===== src/rtl/vga_frame_scanout.sv =====
// Reader side of a 320x240x12 frame buffer: 640x480@60 VGA timing, 2x2 pixel
// upscale addressing and registered RGB/sync outputs aligned to RAM read latency.
module vga_frame_scanout #(
  parameter int H_ACTIVE     = 640,
  parameter int H_FP         = 16,
  parameter int H_SYNC       = 96,
  parameter int H_BP         = 48,
  parameter int V_ACTIVE     = 480,
  parameter int V_FP         = 10,
  parameter int V_SYNC       = 2,
  parameter int V_BP         = 33,
  parameter int IMAGE_WIDTH  = 320,
  parameter int IMAGE_HEIGHT = 240,
  parameter int READ_LATENCY = 1
) (
  input  logic        clk,
  input  logic        rst_n,
  input  logic        pix_en,
  output logic [7:0]  row_read,
  output logic [8:0]  col_read,
  input  logic [11:0] pixel_in,
  output logic [3:0]  vga_r,
  output logic [3:0]  vga_g,
  output logic [3:0]  vga_b,
  output logic        vga_hsync,
  output logic        vga_vsync,
  output logic        active_video,
  output logic        frame_start
);

  localparam int H_TOTAL  = H_ACTIVE + H_FP + H_SYNC + H_BP;
  localparam int V_TOTAL  = V_ACTIVE + V_FP + V_SYNC + V_BP;
  localparam int HS_START = H_ACTIVE + H_FP;
  localparam int HS_END   = HS_START + H_SYNC;
  localparam int VS_START = V_ACTIVE + V_FP;
  localparam int VS_END   = VS_START + V_SYNC;
  // One stage for the address register plus one per RAM latency strobe.
  localparam int DEPTH    = READ_LATENCY + 1;

  typedef struct packed {
    logic vis;
    logic hs_n;
    logic vs_n;
    logic first;
  } ctl_t;

  localparam ctl_t CTL_IDLE = '{vis: 1'b0, hs_n: 1'b1, vs_n: 1'b1, first: 1'b0};

  logic [9:0]            h_cnt_q, h_cnt_d;
  logic [9:0]            v_cnt_q, v_cnt_d;
  logic [7:0]            row_read_q, row_read_d;
  logic [8:0]            col_read_q, col_read_d;
  ctl_t [DEPTH-1:0]      ctl_pipe_q, ctl_pipe_d;
  logic [11:0]           rgb_q, rgb_d;
  logic                  hsync_q, hsync_d;
  logic                  vsync_q, vsync_d;
  logic                  active_q, active_d;
  logic                  frame_start_q, frame_start_d;

  ctl_t                  ctl_p0;
  ctl_t                  ctl_out;
  logic [8:0]            col_full;
  logic [7:0]            row_full;
  logic [8:0]            col_addr;
  logic [7:0]            row_addr;

  // Stage 0: counters and raw timing decode
  always_comb begin
    h_cnt_d = h_cnt_q;
    v_cnt_d = v_cnt_q;
    if (pix_en) begin
      if (h_cnt_q == 10'(H_TOTAL - 1)) begin
        h_cnt_d = '0;
        v_cnt_d = (v_cnt_q == 10'(V_TOTAL - 1)) ? '0 : v_cnt_q + 10'd1;
      end else begin
        h_cnt_d = h_cnt_q + 10'd1;
      end
    end
  end

  always_comb begin
    ctl_p0       = CTL_IDLE;
    ctl_p0.vis   = (h_cnt_q < 10'(H_ACTIVE)) && (v_cnt_q < 10'(V_ACTIVE));
    ctl_p0.hs_n  = !((h_cnt_q >= 10'(HS_START)) && (h_cnt_q < 10'(HS_END)));
    ctl_p0.vs_n  = !((v_cnt_q >= 10'(VS_START)) && (v_cnt_q < 10'(VS_END)));
    ctl_p0.first = (h_cnt_q == 10'd0) && (v_cnt_q == 10'd0);
  end

  // Stage 1: 2x2 upscale addressing, clamped so a mismatched timing set can never
  // address past the buffer.
  always_comb begin
    col_full = h_cnt_q[9:1];
    row_full = v_cnt_q[8:1];
    col_addr = (col_full > 9'(IMAGE_WIDTH - 1))  ? 9'(IMAGE_WIDTH - 1)  : col_full;
    row_addr = (row_full > 8'(IMAGE_HEIGHT - 1)) ? 8'(IMAGE_HEIGHT - 1) : row_full;

    col_read_d = col_read_q;
    row_read_d = row_read_q;
    ctl_pipe_d = ctl_pipe_q;
    if (pix_en) begin
      col_read_d = ctl_p0.vis ? col_addr : '0;
      row_read_d = ctl_p0.vis ? row_addr : '0;
      ctl_pipe_d = {ctl_pipe_q[DEPTH-2:0], ctl_p0};
    end
  end

  // Output stage: capture pixel_in alongside its delayed control flags
  always_comb begin
    ctl_out       = ctl_pipe_q[DEPTH-1];
    rgb_d         = rgb_q;
    hsync_d       = hsync_q;
    vsync_d       = vsync_q;
    active_d      = active_q;
    frame_start_d = 1'b0;
    if (pix_en) begin
      rgb_d         = ctl_out.vis ? pixel_in : 12'h000;
      hsync_d       = ctl_out.hs_n;
      vsync_d       = ctl_out.vs_n;
      active_d      = ctl_out.vis;
      frame_start_d = ctl_out.first;
    end
  end

  always_ff @(posedge clk or negedge rst_n) begin
    if (!rst_n) begin
      h_cnt_q       <= '0;
      v_cnt_q       <= '0;
      row_read_q    <= '0;
      col_read_q    <= '0;
      ctl_pipe_q    <= {DEPTH{CTL_IDLE}};
      rgb_q         <= '0;
      hsync_q       <= 1'b1;
      vsync_q       <= 1'b1;
      active_q      <= 1'b0;
      frame_start_q <= 1'b0;
    end else begin
      h_cnt_q       <= h_cnt_d;
      v_cnt_q       <= v_cnt_d;
      row_read_q    <= row_read_d;
      col_read_q    <= col_read_d;
      ctl_pipe_q    <= ctl_pipe_d;
      rgb_q         <= rgb_d;
      hsync_q       <= hsync_d;
      vsync_q       <= vsync_d;
      active_q      <= active_d;
      frame_start_q <= frame_start_d;
    end
  end

  assign row_read     = row_read_q;
  assign col_read     = col_read_q;
  assign vga_r        = rgb_q[11:8];
  assign vga_g        = rgb_q[7:4];
  assign vga_b        = rgb_q[3:0];
  assign vga_hsync    = hsync_q;
  assign vga_vsync    = vsync_q;
  assign active_video = active_q;
  assign frame_start  = frame_start_q;

endmodule


===== config.mk =====
export PLATFORM = asap7
export DESIGN_NAME = vga_frame_scanout
export DESIGN_NICKNAME = d
export VERILOG_FILES = /design/src/rtl/vga_frame_scanout.sv
export SDC_FILE = /design/constraint.sdc
export NUM_CORES = 1
export LEC_CHECK = 0
export ABC_AREA = 1
export BUFFER_PORTS_ARGS = -buffer_cell BUFx2_ASAP7_75t_R
export CAP_MARGIN = 25
export CORE_MARGIN = 1.5
export CORE_UTILIZATION = 52
export CORNER = WC
export CTS_CLUSTER_SIZE = 30
export DETAILED_ROUTE_END_ITERATION = 6
export GPL_TIMING_DRIVEN = 0
export PLACE_DENSITY = 0.8
export SYNTH_ARGS = -nofsm -noshare
export SYNTH_HDL_FRONTEND = slang
export SYNTH_SLANG_ARGS = --single-unit

===== constraint.sdc =====
# times in ps, capacitances in fF
create_clock -name clk -period 410 [get_ports clk]
set_clock_uncertainty 20 [all_clocks]
set_input_delay 20.5 -clock clk [delete_from_list [all_inputs] [get_ports clk]]
set_output_delay 20.5 -clock clk [all_outputs]
set_load 1 [all_outputs]

==> results of run 1 <==
how the worst max path moves through the flow:
stage                                      start                       to  slack, ps  cells after the start
final                     v_cnt_q[0]$_DFFE_PN0P_   v_cnt_q[7]$_DFFE_PN0P_         11                      6
after global routing      v_cnt_q[0]$_DFFE_PN0P_   v_cnt_q[7]$_DFFE_PN0P_        0.7                      6
after CTS                 v_cnt_q[1]$_DFFE_PN0P_   v_cnt_q[7]$_DFFE_PN0P_          3                      6
after detailed placement  v_cnt_q[6]$_DFFE_PN0P_  row_read[2]$_DFFE_PN0P_        -19                      7
after global placement    v_cnt_q[6]$_DFFE_PN0P_  row_read[5]$_DFFE_PN0P_        -16                      7
after floorplan           v_cnt_q[6]$_DFFE_PN0P_  row_read[5]$_DFFE_PN0P_          8                      7
power breakdown:
part | internal, mW | total [mW] | switching, mW
sequential | 0.118 | 0.129 | 0.0108
combinational | 0.0528 | 0.122 | 0.0690
clock | 0.0404 | 0.0896 | 0.0492
worst reg2reg max path: cells and delay by family, from the launching register on:
kind / cells / stage delay [ps]
flops: 1 / 118
simple gates: 6 / 237
sequential cells by signal, summed over array words and instances (netlist names):
| signal | flops |
|---|---|
| frame_start | 1 |
| h_cnt_q | 10 |
| ctl_out | 4 |
| rgb_q | 12 |
| col_read | 9 |
| row_read | 8 |
| vga_hsync | 1 |
| active_video | 1 |
| v_cnt_q | 10 |
| vga_vsync | 1 |
| ctl_pipe_q | 4 |
metal layers:
metal / track usage, % / up-vias / wire, um
M1: - / 1271 / -
M2: 17.81 / 1816 / 357
M3: 16.76 / 204 / 502
M4: 1.668 / 32 / 83
M5: 2.252 / 0 / 27
M6: 0 / 0 / 0
M7: 0 / - / 0
logic make-up (layout without fill, tap and decap cells):
family,after synthesis,after routing,share of synthesized area (%)
compound gates,55,55,13.62
flops,61,61,49.44
other cells,1,61,0.09352
xor+xnor,10,10,3.429
buf+inv,71,197,8.759
simple gates,116,116,24.66
metrics by stage:
step | power [mW] | instance area, um^2 | TNS [ps]
global placement | 0.2319 | 54.73 | -146.3
CTS | 0.3368 | 60.78 | 0
detailed placement | 0.2350 | 55.33 | -173.0
global route | 0.3521 | 61.57 | 0
floorplan | 0.2164 | 49.40 | 0
finish | 0.3410 | 61.57 | 0
synthesized netlist by cell type:
library cell / instances / share of area [%]
BUFx12f: 1 / 0.56
XNOR2x2: 2 / 0.69
INVx8: 1 / 0.31
AO21x1: 8 / 1.5
INVx2: 3 / 0.37
NAND2x2: 5 / 1.6
TIEHIx1: 1 / 0.094
AND4x1: 3 / 0.65
BUFx2: 7 / 1.1
OAI21x1: 23 / 5.7
AO22x1: 12 / 3.4
AND2x2: 11 / 2.1
INVx3: 1 / 0.16
AOI21x1: 10 / 2.5
DFFASRHQNx1: 61 / 49
AOI22x1: 1 / 0.31
NAND2x1: 41 / 7.7
NOR2x2: 4 / 1.2
XOR2x2: 8 / 2.7
NOR2x1: 30 / 5.6
INVx1: 53 / 5.0
OA21x2: 1 / 0.22
BUFx6f: 3 / 0.94
OR3x1: 4 / 0.75
NAND3x1: 6 / 2.1
OR4x1: 1 / 0.22
BUFx3: 2 / 0.37
NOR3x1: 5 / 1.7
AND3x1: 6 / 1.1
final cells by class:
type / count / share of cell area [%]
buffer: 13 / 2.250
clock buffer: 12 / 1.965
clock inverter: 3 / 0.3552
inverter: 58 / 4.428
multi-input combinational: 181 / 31.99
sequential: 61 / 37.56
tap: 68 / 3.220
tie: 61 / 4.333
timing repair buffer: 111 / 13.90
timing repair:
item,in CTS,in global routing
gates resized for setup,0,3
endpoints found under the setup margin,13,10
pin swaps,0,2
endpoints found under the hold margin,93,3
hold buffers,44,3
setup buffers,11,5
==> reports/qor.txt, run 1 <==
Max-cap violations -> 0
max incr delay on CP -> 118 ps
Crit. End Element -> register
largest net degree at the start of global routing -> 30
Synth Instances -> 314
antenna-violating nets left -> 0
Post-Syn Area per Cell -> 0.1490 um^2
CTS tree -> done
H-tree depth -> 3
Final Critical Period -> 399.2 ps
Clock Tree Buf Depth -> 2
first-pass GRT wire length -> 1.557 mm
Root Buffer -> BUFx2
Hold WS -> 4.776 ps
setup violators final -> 0
Area growth syn-to-layout -> 31.64%
Starting DRT DRC Count -> 78
via/cell ratio -> 5.850
worst hold path startpoint -> pixel_in[0]
die area -> 155.9 um^2
clk slew on worst S/H paths -> 53 ps
hold depth -> 5
Worst R2R Setup Slack -> 11 ps
fin crit share -> 97.37%
crit-path max FO -> 4
sequential area share after synthesis -> 49.44%
RSZ-0062 raised after global routing -> no
Required @ worst endpoint -> 457 ps
Setup WS post-layout -> 10.80 ps
most frequent cells in the layout -> 123 x BUFx2, 61 x DFFASRHQNx1, 61 x TIEHIx1
relative slew slack -> 68.22%
FF+latch area -> 23.12 um^2
Fillers -> 389
first-pass detailed-route iteration total -> 3
CP Class -> reg2reg
Core Region -> 86.75 um^2
routability cong. -> 0.5077
Final nets -> 511
all-layer global routing usage -> 7.927%
Setup WS pre-CTS -> -18.76 ps
run status -> completed
final hold vios -> 0
Via Count -> 3323
final cell count without fillers -> 568
worst r2r path cells -> 6
placed wire-length estimate -> 650.3 um
Static Leak -> 654.8 nW
port bufs -> 46
die width -> 12.48 um
# DRC -> 0
# diodes -> 0
IO Count -> 48
worst skew pair latency -> 96 ps
Worst VDD drop -> 2.561 mV
Hold Path End -> rgb_q[0]$_DFFE_PN0P_
CP Data Arrival Time -> 446 ps
worst-path cell chain -> NOR2x1 > NAND2x2 > NOR2x1 > AND2x2 > AND2x2 > NOR2x2
share of cells above drive strength 1 -> 35.60%
R2R Path Start -> v_cnt_q[0]$_DFFE_PN0P_
Fmax -> 2505 MHz
CP Buf/Inv Count -> 0
Max Transition Viols Final -> 0
die height -> 12.48 um
Cell Rows -> 34
Cells after DPL -> 490
clock tree sinks -> 61
most common cell after layout, fill and taps aside -> BUFx2
cell family with the largest share of critical-path delay -> simple AND/OR/NAND/NOR gates
Layout Utilization -> 70.97%
CP max stage cell -> DFFASRHQNx1
drt wl/cell -> 1.710 um
number of global-route vias before repair -> 3147
crit path launch type -> register
initial core utilization -> 53.92%
Multi-input gate area -> 19.70 um^2
yosys warns -> 1
unique cell type count in the Yosys netlist -> 29
TritonCTS buffer count -> 9
register bit total from synthesis -> 61
r2r endpoint -> v_cnt_q[7]$_DFFE_PN0P_
PD cells -> 5538 nW/um^2
worst hold path type -> in2reg
grt total ovfl -> 0
worst slew pin tran -> 101.7 ps
cell area after synthesis -> 46.77 um^2
DRT Wirelength -> 971 um
No activity file was read; power rests on OpenSTA's default activity.
==> inputs of run 2 (changes only) <==
ABC_AREA = unset   (was 1)
CORE_UTILIZATION = 51   (was 52)
==> run 2 against run 1 <==
  * The flow now finishes with violations (setup timing)
  * Highest routed layer unchanged
  * Global-route usage decreased by 0.14 points
  * Wire length decreased by 11%
  * First-iteration DRC count unchanged
  * Core utilization increased by 2.1 points
  * Sequential share of layout area increased by 3.6 points
==> reports/qor.txt, run 2 <==
run status -> finished, violations left
failing checks -> setup timing
Synth Flop Type -> DFFASRHQNx1
Cells after DPL -> 430 (-12%)
max incr delay on CP -> 105 ps (-13 ps)
setup violators final -> 14 (+14)
number of global-route vias before repair -> 2944 (-6.5%)
CP max stage cell -> DFFASRHQNx1
Post-synth top cells -> 61 x DFFASRHQNx1, 46 x INVx1, 17 x OAI22x1
final hold vios -> 0 (unchanged)
Root Buffer -> BUFx2
critical path's most frequent cell -> OR5x1
worst r2r path cells -> 5 (-1)
final cell count without fillers -> 509 (-10%)
Setup WS post-layout -> -64.00 ps (-74.80 ps)
first-pass GRT wire length -> 1.413 mm (-9.2%)
grt total ovfl -> 0 (unchanged)
Fmax -> 2110 MHz (-16%)
Post-Place Cell Area -> 49.41 um^2 (-11%)
switch share -> 32.12% (-5.7 points)
Via Count -> 3103 (-6.6%)
Core Region -> 76.98 um^2 (-11%)
Flop pwr share -> 41.5% (+3.7 points)
die height -> 11.95 um (-4.3%)
CP Data Arrival Time -> 521 ps (+75 ps)
Largest register FFs -> 12 (unchanged)
clk slew on worst S/H paths -> 46 ps (-7 ps)
biggest regs -> rgb_q (12), h_cnt_q (10), v_cnt_q (10)
CP endpoint -> v_cnt_q[8]$_DFFE_PN0P_
Synth area leaders -> DFFASRHQNx1 57%, OAI22x1 6.1%, INVx1 4.9%
most common cell after layout, fill and taps aside -> BUFx2
Design Area, Final -> 56.24 um^2 (-8.7%)
via/cell ratio -> 6.096 (+4.2%)
Synth Instances -> 257 (-18%)
first-pass detailed-route iteration total -> 4 (+1)
PD cells -> 7145 nW/um^2 (+29%)
all-layer global routing usage -> 7.787% (-0.14 points)
most frequent cells in the layout -> 125 x BUFx2, 61 x DFFASRHQNx1, 61 x TIEHIx1
Area growth syn-to-layout -> 37.75%
Final nets -> 455 (-11%)
Worst R2R Setup Slack -> -64 ps (-75 ps)
ys async rst share -> 100.0% (unchanged)
worst skew pair latency -> 97 ps (about the same)
Setup WS pre-CTS -> -106.3 ps (-87.57 ps)
placed wire-length estimate -> 551.1 um (-15%)
register bit total from synthesis -> 61 (unchanged)
sequential area share after synthesis -> 56.64% (+7.2 points)
combinational power share -> 31.2% (-4.7 points)
crit-path max FO -> 4 (unchanged)
P_sw -> 129.1 uW (about the same)
port bufs -> 47 (+2.2%)
Final Critical Period -> 474.0 ps (+74.80 ps)
Max-cap violations -> 0 (unchanged)
DRT Wirelength -> 861 um (-11%)
H-tree depth -> 3 (unchanged)
worst-path cell chain -> OR2x2 > OR5x1 > OR5x1 > OR3x1 > XOR2x2
register with the most flip-flops -> rgb_q
# DRC -> 0 (unchanged)
largest area contributor in the synthesized netlist -> DFFASRHQNx1
Layout Utilization -> 73.05% (+2.1 points)
Max Transition Viols Final -> 0 (unchanged)
Crit. End Element -> register
Cell Rows -> 32 (-5.9%)
drt wl/cell -> 1.692 um (-1.1%)
antenna-violating nets left -> 0 (unchanged)
die area -> 142.7 um^2 (-8.4%)
R2R Path Start -> h_cnt_q[3]$_DFFE_PN0P_
worst slew pin tran -> 140.3 ps (+38.66 ps)
crit path launch -> h_cnt_q[3]$_DFFE_PN0P_
Synth top area share -> 56.64% (+7.2 points)
share of cells above drive strength 1 -> 40.22% (+4.6 points)
CTS tree -> done
P_int -> 272.2 uW (+29%)
yosys warns -> 1 (unchanged)
Post-Syn Area per Cell -> 0.1588 um^2 (+6.6%)
TritonCTS buffer count -> 9 (unchanged)
Worst VDD drop -> 2.394 mV (-6.5%)
Starting DRT DRC Count -> 78 (unchanged)
RSZ-0062 raised after global routing -> yes
# diodes -> 0 (unchanged)
die width -> 11.95 um (-4.3%)
IO Count -> 48 (unchanged)
Total Power -> 401.8 uW (+18%)
unique cell type count in the Yosys netlist -> 27 (-6.9%)
clock tree sinks -> 61 (unchanged)
Hold WS -> 4.427 ps (-0.3481 ps)
crit path launch type -> register
worst hold path type -> in2async
power share of the clock group -> 27.3% (+1.0 points)
initial core utilization -> 53.03% (-0.89 points)
cell area after synthesis -> 40.82 um^2 (-13%)
largest net degree at the start of global routing -> 27 (-10%)
r2r endpoint -> v_cnt_q[8]$_DFFE_PN0P_
Required @ worst endpoint -> 457 ps (about the same)
fin crit share -> 115.6% (+18 points)
routability cong. -> 0.5217 (+2.8%)
setup tns final -> -475.3 ps (-475.3 ps)
Clock Tree Buf Depth -> 2 (unchanged)
most frequent cell after synthesis -> DFFASRHQNx1
relative slew slack -> 56.14% (-12 points)
Static Leak -> 564.9 nW (-14%)
CP Class -> reg2reg
run 2: cell count changes in the layout (fill, tap and decap cells not counted), moves of 7 or more:
cell,delta
NAND2x1,-31
NOR2x1,-26
OAI22x1,+17
OAI21x1,-15
AO22x1,-11
AND3x1,+10
AOI21x1,-8
OA21x2,+7
OR3x1,+7
run 2: final cells by class:
type / instances / area, um^2
Tie cell: 61 / 2.668
Clock buffer: 15 / 1.793
Inverter: 46 / 2.012
Fill cell: 381 / 20.75
Multi-Input combinational cell: 131 / 14.26
Clock inverter: 1 / 0.07290
Tap cell: 64 / 1.866
Timing Repair Buffer: 114 / 9.098
Sequential cell: 61 / 23.12
Buffer: 16 / 1.341
run 2: power by group through the flow:
stage               clock (mW)  sequential [mW]  combinational (mW)
floorplan                    0            0.171              0.0777
global placement             0            0.174               0.100
detailed placement           0            0.175               0.103
CTS                      0.109            0.168               0.120
global route             0.115            0.168               0.132
finish                   0.110            0.167               0.125
run 2: cells by family after synthesis:
| family | Yosys count | synth area share (%) |
|---|---|---|
| flops | 61 | 56.64 |
| buf+inv | 64 | 8.357 |
| other cells | 1 | 0.1071 |
| simple gates | 65 | 14.71 |
| xor+xnor | 12 | 4.714 |
| compound gates | 54 | 15.46 |
run 2: worst min path at each step:
stage / from / to / slack, ps / cells past startpoint
after global routing: rst_n / v_cnt_q[3]$_DFFE_PN0P_ / 2 / 5
final: rst_n / v_cnt_q[3]$_DFFE_PN0P_ / 4 / 5
after CTS: pixel_in[6] / rgb_q[6]$_DFFE_PN0P_ / 0.5 / 5
after detailed placement: rst_n / v_cnt_q[3]$_DFFE_PN0P_ / 14 / 1
after global placement: pixel_in[7] / rgb_q[7]$_DFFE_PN0P_ / 54 / 3
after floorplan: rst_n / ctl_out[1]$_DFFE_PN1P_ / -42 / 0
run 2: what timing repair did:
item / in CTS / in global routing
setup buffers: 13 / 6
endpoints found under the hold margin: 74 / 1
endpoints found under the setup margin: 25 / 29
resized for setup: 9 / 6
gates cloned: 1 / 0
hold buffers: 44 / 1
pin swaps: 11 / 6
run 2: routing by layer:
| layer | wire length, um | track usage (%) |
|---|---|---|
| M3 | 428 | 15.80 |
| M5 | 48 | 2.918 |
| M4 | 85 | 2.662 |
| M6 | 0 | 0 |
| M2 | 298 | 16.83 |
| M7 | 0 | 0 |
run 2: worst max-delay path: cells and delay by family, from the launching register on:
kind                      cells  cell delay, ps
DFF                           1             105
and+or+nand+nor               4             272
xor gates and xnor gates      1              50
==> inputs of run 3 (changes only) <==
CORE_UTILIZATION = 45   (was 51)
PLACE_DENSITY = 0.72   (was 0.8)
==> run 3 against run 2 <==
  * The flow still finishes with violations (setup timing)
  * Worst hold slack improved by 2.2 ps
  * Global-route usage decreased by 1.0 points
  * Clock-buffer cell count decreased by 3
  * Power decreased by 3.9%
  * Worst setup slack got worse by 4.0 ps
  * Combinational power about the same
  * Fmax decreased by 0.83%
  * Die area increased by 9.9%
  * Critical endpoint is now v_cnt_q[9]$_DFFE_PN0P_
==> reports/qor.txt, run 3 (synthesized netlist as in run 2, its figures left out) <==
DRT Wirelength -> 825 um (-4.2%)
Design Area, Final -> 55.93 um^2 (-0.54%)
worst-path cell chain -> OR2x2 > OR5x1 > OR5x1 > BUFx3 > OR3x1 > OAI21x1
Fillers -> 438 (+15%)
Starting DRT DRC Count -> 115 (+47%)
CP Data Arrival Time -> 520 ps (about the same)
CP max stage cell -> DFFASRHQNx1
WL M2 -> 284 um (-4.7%)
Max Transition Viols Final -> 0 (unchanged)
TritonCTS buffer count -> 9 (unchanged)
CTS tree -> done
Clock Tree Buf Depth -> 2 (unchanged)
Worst VDD drop -> 2.335 mV (-2.4%)
P_sw -> 131.1 uW (+1.6%)
worst skew pair latency -> 96 ps (about the same)
biggest regs -> rgb_q (12), h_cnt_q (10), v_cnt_q (10)
fin crit share -> 116.6% (+0.97 points)
Setup WS pre-CTS -> -116.5 ps (-10.14 ps)
antenna-violating nets left -> 0 (unchanged)
Final nets -> 453 (-0.44%)
first-pass GRT wire length -> 1.341 mm (-5.1%)
run status -> finished, violations left
H-tree depth -> 3 (unchanged)
Final Critical Period -> 478.0 ps (+3.972 ps)
via/cell ratio -> 5.820 (-4.5%)
switch share -> 33.97% (+1.8 points)
Core Region -> 87.25 um^2 (+13%)
M3 wire len -> 416 um (-2.8%)
Static Leak -> 557.1 nW (-1.4%)
clock tree sinks -> 61 (unchanged)
port bufs -> 47 (unchanged)
Largest register FFs -> 12 (unchanged)
worst slew pin tran -> 155.8 ps (+15.48 ps)
power share of the clock group -> 24.9% (-2.4 points)
Area growth syn-to-layout -> 37.00%
Cell Rows -> 34 (+6.3%)
Via Count -> 2974 (-4.2%)
Post-Place Cell Area -> 49.50 um^2 (+0.18%)
first-pass detailed-route iteration total -> 3 (-1)
CP Class -> reg2reg
share of cells above drive strength 1 -> 39.95% (-0.27 points)
Crit. End Element -> register
setup tns final -> -451.5 ps (+23.76 ps)
grt total ovfl -> 0 (unchanged)
failing checks -> setup timing
clk slew on worst S/H paths -> 51 ps (+5 ps)
RSZ-0062 raised after global routing -> yes
max incr delay on CP -> 105 ps (about the same)
combinational power share -> 32.1% (+0.9 points)
final hold vios -> 0 (unchanged)
routability cong. -> 0.5172 (-0.86%)
die height -> 12.52 um (+4.8%)
crit-path max FO -> 4 (unchanged)
all-layer global routing usage -> 6.762% (-1.0 points)
drt wl/cell -> 1.614 um (-4.6%)
most common cell after layout, fill and taps aside -> BUFx2
PD cells -> 6901 nW/um^2 (-3.4%)
Root Buffer -> BUFx2
number of global-route vias before repair -> 2857 (-3.0%)
most frequent cells in the layout -> 124 x BUFx2, 61 x DFFASRHQNx1, 61 x TIEHIx1
die width -> 12.52 um (+4.8%)
crit path launch type -> register
IO Count -> 48 (unchanged)
worst hold path type -> in2async
relative slew slack -> 51.30% (-4.8 points)
Required @ worst endpoint -> 452 ps (-5 ps)
P_int -> 254.3 uW (-6.6%)
largest net degree at the start of global routing -> 26 (-3.7%)
initial core utilization -> 46.79% (-6.2 points)
register with the most flip-flops -> rgb_q
Fmax -> 2092 MHz (-0.83%)
# diodes -> 0 (unchanged)
setup violators final -> 13 (-1)
Worst R2R Setup Slack -> -68 ps (-4 ps)
DR WL M4 -> 66 um (-22%)
Setup WS post-layout -> -67.98 ps (-3.972 ps)
Flop pwr share -> 43.0% (+1.5 points)
die area -> 156.9 um^2 (+9.9%)
Max-cap violations -> 0 (unchanged)
placed wire-length estimate -> 570.2 um (+3.5%)
# DRC -> 0 (unchanged)
critical path's most frequent cell -> OR5x1
==> run 3: final cells by class <==
class                   instances  area (um^2)  area share [%]
flip-flops and latches         61        23.12           41.35
multi-input cells             131        14.26           25.50
tie cells                      61        2.668           4.771
inverters                      46        2.012           3.597
clock buffers                  12        1.239           2.216
clock inverters                 4       0.3353          0.5996
well taps                      68        1.983           3.545
plain buffers                  16        1.400           2.503
repair buffers                112        8.908           15.93
==> run 3: power by group through the flow <==
stage          Sequential, mW  Combinational [mW]  Clock [mW]
4_1_cts                 0.165               0.125      0.0959
3_5_place_dp            0.175               0.104           0
6_report                0.166               0.124      0.0959
5_1_grt                 0.168               0.131       0.100
2_1_floorplan           0.171              0.0777           0
3_3_place_gp            0.175               0.101           0
==> run 3: stage by stage <==
| step | hold WS (ps) | power, mW | std cells | utilization (%) |
|---|---|---|---|---|
| floorplan | -42.34 | 0.2491 | 317 | - |
| global placement | 54.25 | 0.2762 | 432 | 56.08 |
| detailed placement | 16.94 | 0.2790 | 434 | 56.73 |
| CTS | 5.839 | 0.3861 | 512 | 64.17 |
| global route | 5.396 | 0.3991 | 511 | 64.10 |
| finish | 6.653 | 0.3860 | 511 | 64.10 |
==> run 3: per-layer routing <==
layer,global-route usage [%],vias up,share of wire [%]
M4,1.296,53,8.0
M7,0,-,0
M6,0,0,0
M3,14.00,175,50
M1,-,1149,-
M5,3.173,0,6.9
M2,14.59,1597,34
==> run 3: timing repair <==
action                                  CTS  global route
resized for setup                        12             3
gates cloned                              1             0
endpoints found under the setup margin   25            24
endpoints found under the hold margin    74             0
pin swaps                                11             7
setup buffers                            16             0
hold buffers                             46             0
==> run 3: final timing paths <==
| kind | cells after the start | from | end |
|---|---|---|---|
| max | 6 | h_cnt_q[2]$_DFFE_PN0P_ | v_cnt_q[9]$_DFFE_PN0P_ |
| min reg2reg | 1 | col_read[0]$_DFFE_PN0P_ | col_read[0]$_DFFE_PN0P_ |
| max in group asynchronous | 6 | rst_n | vga_vsync$_DFFE_PN1P_ |
| min | 5 | rst_n | v_cnt_q[4]$_DFFE_PN0P_ |
| max reg2reg | 6 | h_cnt_q[2]$_DFFE_PN0P_ | v_cnt_q[9]$_DFFE_PN0P_ |
| min in group clk | 5 | pix_en | col_read[7]$_DFFE_PN0P_ |
==> run 3: critical path, delay by kind of cell, from the launching register on <==
family | cells | cell delay, ps
flops | 1 | 105
buf+inv | 1 | 39
simple gates | 4 | 269
compound gates | 1 | 14
